$ cat config.mk
export PLATFORM = asap7
export DESIGN_NAME = id_stage_pipe
export DESIGN_NICKNAME = d
export VERILOG_FILES = /design/src/rtl/id_stage_pipe.sv
export SDC_FILE = /design/constraint.sdc
export NUM_CORES = 2
export LEC_CHECK = 0
export ABC_AREA = 1
export ABC_CLOCK_PERIOD_IN_PS = 210
export BUFFER_PORTS_ARGS = -buffer_cell BUFx2_ASAP7_75t_R
export CORE_ASPECT_RATIO = 0.8
export CORE_MARGIN = 1
export CORE_UTILIZATION = 58
export CORNER = BC
export CTS_BUF_LIST = BUFx4_ASAP7_75t_R BUFx8_ASAP7_75t_R
export CTS_CLUSTER_SIZE = 40
export DETAILED_ROUTE_END_ITERATION = 8
export GPL_ROUTABILITY_DRIVEN = 0
export HOLD_SLACK_MARGIN = 8.0
export PLACE_DENSITY = 0.8
export SYNTH_ARGS = -nofsm -noshare
export SYNTH_HDL_FRONTEND = slang
export SYNTH_SLANG_ARGS = --single-unit
$ cat constraint.sdc
# times in ps, capacitances in fF
create_clock -name clk -period 210 [get_ports clk]
set_input_delay 31.5 -clock clk [delete_from_list [all_inputs] [get_ports clk]]
set_output_delay 31.5 -clock clk [all_outputs]
set_load 1 [all_outputs]
$ cat src/rtl/id_stage_pipe.sv
// id_stage_pipe: pipelined instruction decode stage with register file, WB bypass,
// load-use hazard detection and flush.
//
// Ports:
//   clk, rst                  clock (rising edge), asynchronous active-low reset
//   in_valid/in_ready         IF -> ID handshake
//   in_instr, in_pc           instruction word and its PC from IF
//   wb_we, wb_rd, wb_data     register-file write port from WB
//   ex_memread, ex_rd         EX-stage load indication for load-use detection
//   flush                     kills the ID/EX payload and the current IF instruction
//   out_valid/out_ready       ID -> EX handshake
//   out_pc .. out_illegal     registered ID/EX payload
//   hazard_stall              combinational load-use stall indication
module id_stage_pipe #(
    parameter int XLEN      = 32,
    parameter int REG_COUNT = 32,
    parameter bit BYPASS    = 1'b1
) (
    input  logic            clk,
    input  logic            rst,
    input  logic            in_valid,
    output logic            in_ready,
    input  logic [31:0]     in_instr,
    input  logic [XLEN-1:0] in_pc,
    input  logic            wb_we,
    input  logic [4:0]      wb_rd,
    input  logic [XLEN-1:0] wb_data,
    input  logic            ex_memread,
    input  logic [4:0]      ex_rd,
    input  logic            flush,
    output logic            out_valid,
    input  logic            out_ready,
    output logic [XLEN-1:0] out_pc,
    output logic [XLEN-1:0] out_rdata1,
    output logic [XLEN-1:0] out_rdata2,
    output logic [XLEN-1:0] out_imm,
    output logic [4:0]      out_rs1,
    output logic [4:0]      out_rs2,
    output logic [4:0]      out_rd,
    output logic [2:0]      out_funct3,
    output logic [6:0]      out_funct7,
    output logic [7:0]      out_ctrl,
    output logic            out_illegal,
    output logic            hazard_stall
);
    localparam int AW = (REG_COUNT > 1) ? $clog2(REG_COUNT) : 1;

    localparam logic [6:0] OP_R      = 7'b0110011;
    localparam logic [6:0] OP_I      = 7'b0010011;
    localparam logic [6:0] OP_LOAD   = 7'b0000011;
    localparam logic [6:0] OP_STORE  = 7'b0100011;
    localparam logic [6:0] OP_BRANCH = 7'b1100011;
    localparam logic [6:0] OP_JALR   = 7'b1100111;
    localparam logic [6:0] OP_LUI    = 7'b0110111;
    localparam logic [6:0] OP_AUIPC  = 7'b0010111;
    localparam logic [6:0] OP_JAL    = 7'b1101111;

    logic [6:0]        opcode;
    logic [4:0]        rs1, rs2, rd;
    logic [AW-1:0]     rs1_idx, rs2_idx, wb_idx;
    logic [7:0]        ctrl;
    logic              illegal;
    logic              rs1_used, rs2_used;
    logic              hazard, adv;
    logic signed [31:0] imm32;
    logic [XLEN-1:0]   imm, rdata1, rdata2;
    logic [XLEN-1:0]   regs [REG_COUNT];

    assign opcode  = in_instr[6:0];
    assign rd      = in_instr[11:7];
    assign rs1     = in_instr[19:15];
    assign rs2     = in_instr[24:20];
    assign rs1_idx = rs1[AW-1:0];
    assign rs2_idx = rs2[AW-1:0];
    assign wb_idx  = wb_rd[AW-1:0];

    // ctrl = {RegWrite,MemRead,MemWrite,Branch,MemtoReg,ALUSrc,ALUOp[1:0]}
    always_comb begin
        ctrl    = (opcode == OP_R)      ? 8'b1000_0010 :
                  (opcode == OP_I)      ? 8'b1000_0110 :
                  (opcode == OP_LOAD)   ? 8'b1100_1100 :
                  (opcode == OP_STORE)  ? 8'b0010_0100 :
                  (opcode == OP_BRANCH) ? 8'b0001_0001 : 8'b0000_0000;
        illegal = !(opcode == OP_R || opcode == OP_I || opcode == OP_LOAD ||
                    opcode == OP_STORE || opcode == OP_BRANCH);
        rs1_used = (opcode == OP_R) || (opcode == OP_I) || (opcode == OP_LOAD) ||
                   (opcode == OP_STORE) || (opcode == OP_BRANCH);
        rs2_used = (opcode == OP_R) || (opcode == OP_STORE) || (opcode == OP_BRANCH);
    end

    // Immediates are assembled at 32 bits and then sign-extended to XLEN.
    always_comb begin
        imm32 = (opcode == OP_I || opcode == OP_LOAD || opcode == OP_JALR) ?
                    {{20{in_instr[31]}}, in_instr[31:20]} :
                (opcode == OP_STORE) ?
                    {{20{in_instr[31]}}, in_instr[31:25], in_instr[11:7]} :
                (opcode == OP_BRANCH) ?
                    {{19{in_instr[31]}}, in_instr[31], in_instr[7], in_instr[30:25], in_instr[11:8], 1'b0} :
                (opcode == OP_LUI || opcode == OP_AUIPC) ?
                    {in_instr[31:12], 12'b0} :
                (opcode == OP_JAL) ?
                    {{11{in_instr[31]}}, in_instr[31], in_instr[19:12], in_instr[20], in_instr[30:21], 1'b0} :
                    32'sd0;
        imm = XLEN'(imm32);
    end

    // Asynchronous reads; index 0 is hard-wired to zero, WB optionally forwarded.
    always_comb begin
        rdata1 = (rs1_idx == '0) ? '0 :
                 (BYPASS && wb_we && wb_idx == rs1_idx) ? wb_data : regs[rs1_idx];
        rdata2 = (rs2_idx == '0) ? '0 :
                 (BYPASS && wb_we && wb_idx == rs2_idx) ? wb_data : regs[rs2_idx];
    end

    always_ff @(posedge clk or negedge rst) begin
        if (!rst) begin
            for (int i = 0; i < REG_COUNT; i++) regs[i] <= '0;
        end else if (wb_we && wb_idx != '0) begin
            regs[wb_idx] <= wb_data;
        end
    end

    assign hazard = in_valid && ex_memread && ex_rd != 5'd0 &&
                    ((rs1_used && ex_rd == rs1) || (rs2_used && ex_rd == rs2));
    assign hazard_stall = hazard;
    assign adv          = out_ready || !out_valid;
    // During a flush the IF instruction is consumed and discarded.
    assign in_ready     = flush || (adv && !hazard);

    always_ff @(posedge clk or negedge rst) begin
        if (!rst) begin
            out_valid   <= 1'b0;
            out_pc      <= '0;
            out_rdata1  <= '0;
            out_rdata2  <= '0;
            out_imm     <= '0;
            out_rs1     <= '0;
            out_rs2     <= '0;
            out_rd      <= '0;
            out_funct3  <= '0;
            out_funct7  <= '0;
            out_ctrl    <= '0;
            out_illegal <= 1'b0;
        end else if (flush) begin
            out_valid <= 1'b0;
        end else if (adv) begin
            out_valid <= in_valid && !hazard;
            if (!hazard) begin
                out_pc      <= in_pc;
                out_rdata1  <= rdata1;
                out_rdata2  <= rdata2;
                out_imm     <= imm;
                out_rs1     <= rs1;
                out_rs2     <= rs2;
                out_rd      <= rd;
                out_funct3  <= in_instr[14:12];
                out_funct7  <= in_instr[31:25];
                out_ctrl    <= ctrl;
                out_illegal <= illegal;
            end
        end
    end
endmodule

**After elaboration in Yosys (flattened, before gate mapping)**

Index checks and enable logic that the tools add are counted.

- Flip-flop bits (word level): 1,187
- Latch bits: 0
- Memory bits (writable): 0
- Memory bits (read-only): 0
- Input port bits: 113
- Output and inout port bits: 165
- Word-level logic and storage cells: 123
- Memories: 0

- $add $sub $neg: 0
- Multipliers: 0
- Div/mod/pow operators: 0
- $lt $le $gt $ge: 4
- Eq/ne operators: 13
- Shift-type cells: 0
- Multiplexer cells: 25
- Bitwise gates (word level): 5
- Reduce and logical (&&, ||, !) cells: 32

Operators by type and width:

| operator | count |
|---|---|
| 1024-bit bitwise mux | 1 |
| 32-bit two-way mux | 14 |
| 32-bit binary-select mux with 5-bit select | 2 |
| 32-bit demux with 5-bit select | 1 |
| 8-bit two-way mux | 3 |
| 7-bit by 6-bit == test with 1-bit output, second input constant | 3 |
| 7-bit == test, second input constant | 3 |
| 5-bit == test | 4 |
| 6-bit >= comparator, second input constant | 3 |
| 5-bit NOT with 6-bit output | 3 |
| 7-bit by 5-bit == test with 1-bit output, second input constant | 2 |
| 1-bit logical OR | 12 |
| 1-bit logical AND | 11 |
| 5-bit logical NOT | 2 |
| 5-bit nonzero test | 2 |
| 7-bit by 2-bit == test with 1-bit output, second input constant | 1 |
| 6-bit by 1-bit < comparator with 1-bit output, second input constant | 1 |
| 6-bit two-way mux | 1 |
| 5-bit two-way mux | 1 |
| 1-bit logical NOT | 3 |
| 3-bit AND reduction | 1 |
| 1-bit two-way mux | 2 |
| 1-bit NOT | 2 |
| 2-bit nonzero test | 1 |

**Logic depth before layout (Yosys ltp)**

- Depth after elaboration: 12
- Depth in mapped cells: 13
- Depth with buffers taken out: 10

**Worst setup path before layout**

No wires, ideal clock.

- Path kind: input to register
- From: input in_instr[18]
- To: register out_rs1[3]
- Library setup time: 15.5 ps
- Arrival time: 204.7 ps
- Slack: -10.1 ps
- Stages on the path: 11
- Cells stage by stage: BUFx3 > XOR2x2 > NOR2x1 > NAND3x1 > OAI21x1 > AOI21x1 > NAND2x1 > BUFx6f > BUFx6f > BUFx4f > OAI21x1

- Cells in the longest elaborated chain, start to end: 6

Ends and longest elaborated chain:

| item | line | RTL |
|---|---|---|
| start, declared | 23 | `input logic [31:0] in_instr,` |
| 5-bit == test | 124 | `((rs1_used && ex_rd == rs1) \|\| (rs2_used && ex_rd == rs2));` |
| 1-bit logical AND | 124 |  |
| 1-bit logical OR | 124 |  |
| 1-bit logical AND | 123 | `assign hazard = in_valid && ex_memread && ex_rd != 5'd0 &&` |
| 1-bit NOT (no source line) | n/a |  |
| 3-bit AND reduction (no source line) | n/a |  |
| end signal, assigned | 153 | `out_rs1 <= rs1;` |
| end, declared | 37 | `output logic [4:0] out_rs1,` |

Several ways; a longest one is shown, not always the timed one.
A chain may end at the register's enable or synchronous reset.

**Worst setup path after layout**

- From: register out_valid
- To: register out_funct3[2]

- Cells in the longest elaborated chain, start to end: 3

Ends and longest elaborated chain:

| item | line | RTL |
|---|---|---|
| start, declared | 31 | `output logic out_valid,` |
| start signal, assigned | 147 | `out_valid <= in_valid && !hazard;` |
| 1-bit logical NOT | 126 | `assign adv = out_ready \|\| !out_valid;` |
| 1-bit logical OR | 126 |  |
| 3-bit AND reduction (no source line) | n/a |  |
| end signal, assigned | 156 | `out_funct3 <= in_instr[14:12];` |
| end, declared | 40 | `output logic [2:0] out_funct3,` |

No other way between the ends.

==> results.py <==
metrics = {
    "timing": {
        "setup_slack_ps": -6.05,
        "worst_slew_pin_slew_ps": 201,
        "slew_headroom": 0.372,
        "finalSetupViolCount": 28,
        "rsz0062_at_grt": "true",
        "final_hold_viol_count": 0,
        "fin_crit_ps": 216,
        "min_period_over_period": 1.03,
        "clock.fmax_mhz": 4630,
        "fin_worst_skew_ps": 7.19,
        "drv_slew": 0,
        "tns_ps": -74.3,
    },
    "synthesis": {
        "ys_types": 32,
        "ys_ff_latch": 1153,
        "async_reset_ff_frac": 1.00,
        "synth_top_area_frac": 0.386,
        "synth.top_cells.by_count": "NAND2x1 (1368), NOR2x1 (1245), DFFASRHQNx1 (1153), AO21x1 (1115), INVx1 (1069)",
        "synth_area_leaders": "DFFASRHQNx1 (39%), NAND2x1 (11%), NOR2x1 (9.6%), AOI21x1 (9.0%), AO21x1 (8.6%)",
        "synth_area_per_cell_um2": 0.126,
        "synth_ff_type": "DFFASRHQNx1",
        "yosys_warnings": 1,
        "syn_area_mm2": 0.00113,
        "synth_area_leader_cell": "DFFASRHQNx1",
        "synth_cells": 8959,
        "synthMostInstantiatedCell": "NAND2x1",
        "synth_seq_area_share": 0.386,
    },
    "finish": {
        "post_route_cells_drive_above_1_share": 0.216,
        "ff_latch_area_um2": 437,
        "layout.cells.non_filler": 11729,
        "fill_cells": 9115,
        "nets": 11380,
        "area_growth_pct": 18.7,
        "design_area_mm2": 0.00134,
        "fin_util": 0.691,
        "multi_input_area_um2": 595,
        "antenna_cells": 0,
    },
    "global_routing": {
        "grt_pass1_vias": 83055,
        "grt_max_degree": 56,
        "grt_use_total": 0.205,
        "grt_first_pass_wirelength_um": 53000,
        "grt_overflow": 0,
    },
    "worst_setup_path": {
        "cp_common_cell": "BUFx6f",
        "worst-path-buf-inv": 4,
        "cp_slowest_stage_delay_ps": 46,
        "crit_type": "flop to flop",
        "crit_path_end_kind": "flop",
        "required_ps": 280,
        "crit_chain": "NOR2x1 -> BUFx3 -> AOI21x1 -> NAND2x2 -> BUFx6f -> BUFx6f -> NAND2x1 -> OAI21x1 -> BUFx2",
        "critical_path.top_delay_family": "buffers and inverters",
        "critPathLaunchType": "flop",
        "critPathMaxFanout": 18,
        "arrival_ps": 286,
        "reg2reg_slack_ps": -6,
        "slowest_stage": "DFFASRHQNx1",
    },
    "clock_tree": {
        "cts-root-buf": "BUFx8",
        "cts_tree": "built",
        "clkLatencyLatePin_ps": 86,
        "clk_pin_slew_ps": 12,
        "cts.htree.levels": 4,
        "clk_path_buf_depth": 3,
        "cts_buffers": 134,
        "clock_sinks": 1153,
    },
    "job": {
        "max_cap_violations": 0,
    },
    "floorplanning": {
        "start_util": 0.582,
        "die_area_mm2": 0.00213,
        "row_count": 146,
        "die-height_um": 41.5,
        "io_pins": 278,
        "dieWidth_um": 51.4,
        "core_area_mm2": 0.00195,
    },
    "power_and_ir_drop": {
        "peakVddDrop_uv": 8200,
        "powerDensity_mw_per_mm2": 18700,
        "p_leak_uw": 0.703,
        "total_power_uw": 25200,
    },
    "route": {
        "drt-m2-wl_um": 9530,
        "drt_pass1_iterations": 6,
        "maxUsedRoutingLayer": "M7",
        "routedWlPerCell_um": 3.16,
        "via_per_inst": 8.16,
        "wl_m4_um": 8710,
        "drt_first_iter_violations": 2732,
        "antenna_left": 0,
        "dr_wl_m3_um": 17200,
        "wirelength_um": 37100,
        "vias": 95761,
        "drc": 0,
    },
    "place": {
        "port-buffer-count": 277,
        "placed_area_mm2": 0.00127,
        "dp_hpwl_um": 26200,
        "dp.cells": 11007,
    },
    "status": {
        "failed_checks": "setup timing",
        "status": "finished with violations",
    },
    "min_path": {
        "hp-class": "input pin to flop",
    },
}
==> placed cells by master, fill, tap and decap left out, types with 2 or more instances in the layout <==
master / synthesis / layout
TIEHIx1: 1 / 1153
XOR2x2: 15 / 15
BUFx6f: 4 / 436
INVx3: 1 / 18
INVx2: 4 / 27
AOI221x1: 2 / 2
BUFx8: 0 / 169
OR4x1: 3 / 3
OAI21x1: 754 / 754
NAND3x1: 42 / 41
INVx4: 0 / 2
NAND2x2: 1 / 39
AOI21x1: 873 / 873
OR3x1: 6 / 6
XNOR2x2: 5 / 5
BUFx4: 20 / 48
INVx1: 1069 / 1046
BUFx3: 72 / 565
NOR3x1: 45 / 45
AO21x1: 1115 / 1114
NOR2x1: 1245 / 1240
AOI22x1: 107 / 107
NOR2x2: 1 / 6
AOI211x1: 16 / 16
AND2x2: 116 / 116
AND3x1: 14 / 14
INVx6: 0 / 2
OAI22x1: 11 / 11
BUFx2: 624 / 745
OA21x2: 254 / 254
DFFASRHQNx1: 1153 / 1153
NAND2x1: 1368 / 1330
==> registers in the layout (all words and copies together), names as in the netlist <==
signal       flops
out_ctrl         6
out_funct3       3
out_funct7       7
out_illegal      1
out_imm         32
out_pc          32
out_rd           5
out_rdata1      32
out_rdata2      32
out_rs1          5
out_rs2          5
out_valid        1
regs           992
==> layer usage <==
layer  vias up  global-route usage
M4        1214               0.109
M6          14             0.00532
M7           -             0.00174
M5          75              0.0472
M3       11270               0.402
M2       51185               0.453
M1       32003                   -
==> what timing repair did <==
| action | 4_1_cts | 5_1_grt |
|---|---|---|
| hold buffers | 484 | 0 |
| setup buffers | 5 | 1 |
| gates resized for setup | 25 | 9 |
| setup endpoints to repair | 17 | 34 |
| pin swaps | 2 | 0 |
| hold endpoints to repair | 674 | 0 |
==> final timing paths <==
path	from	to	depth (start not counted)
hold / removal	wb_data[28]	regs[668]	6
min in group asynchronous	rst	out_funct7[3]	5
max in group asynchronous	rst	regs[779]	7
hold reg to reg	out_pc[9]	out_pc[9]	1
setup / recovery	out_valid	out_funct3[2]	9
setup reg to reg	out_valid	out_funct3[2]	9
==> power by group <==
part	internal (uW)	switching [uW]	total (uW)
clock network	4090	3170	7260
registers	8520	848	9370
logic	3330	5210	8540
total	15900	9230	25200
==> stage by stage <==
step                      worst slack, ps  hold WS, ps
after floorplan                     -2.62         14.6
after global placement              -41.6         38.0
final                               -6.05         20.7
after detailed placement            -41.4         36.2
after global routing                -6.53         12.2
after CTS                           -2.70         8.16
==> layout make-up <==
cell class | count | share of cell area
multi-input cells | 5993 | 0.442
flip-flops and latches | 1153 | 0.325
repair buffers | 1756 | 0.126
tie cells | 1153 | 0.0375
inverters | 1076 | 0.0357
clock buffers | 210 | 0.0249
well taps | 366 | 0.00794
clock inverters | 22 | 0.00113
==> worst min-delay path, delay by kind of cell <==
kind	cells	cell delay (ps)
buffers and inverters	5	65
AOI/OAI and AO/OA	1	19
==> kinds of logic after synthesis <==
kind of cell,count (synthesis),synth area share
other,1,0.0000386
AOI/OAI and AO/OA,3132,0.295
xor gates and xnor gates,20,0.00283
buffers and inverters,1812,0.0914
DFF,1153,0.386
and+or+nand+nor,2841,0.225
Power figures use the tool's default switching activity.
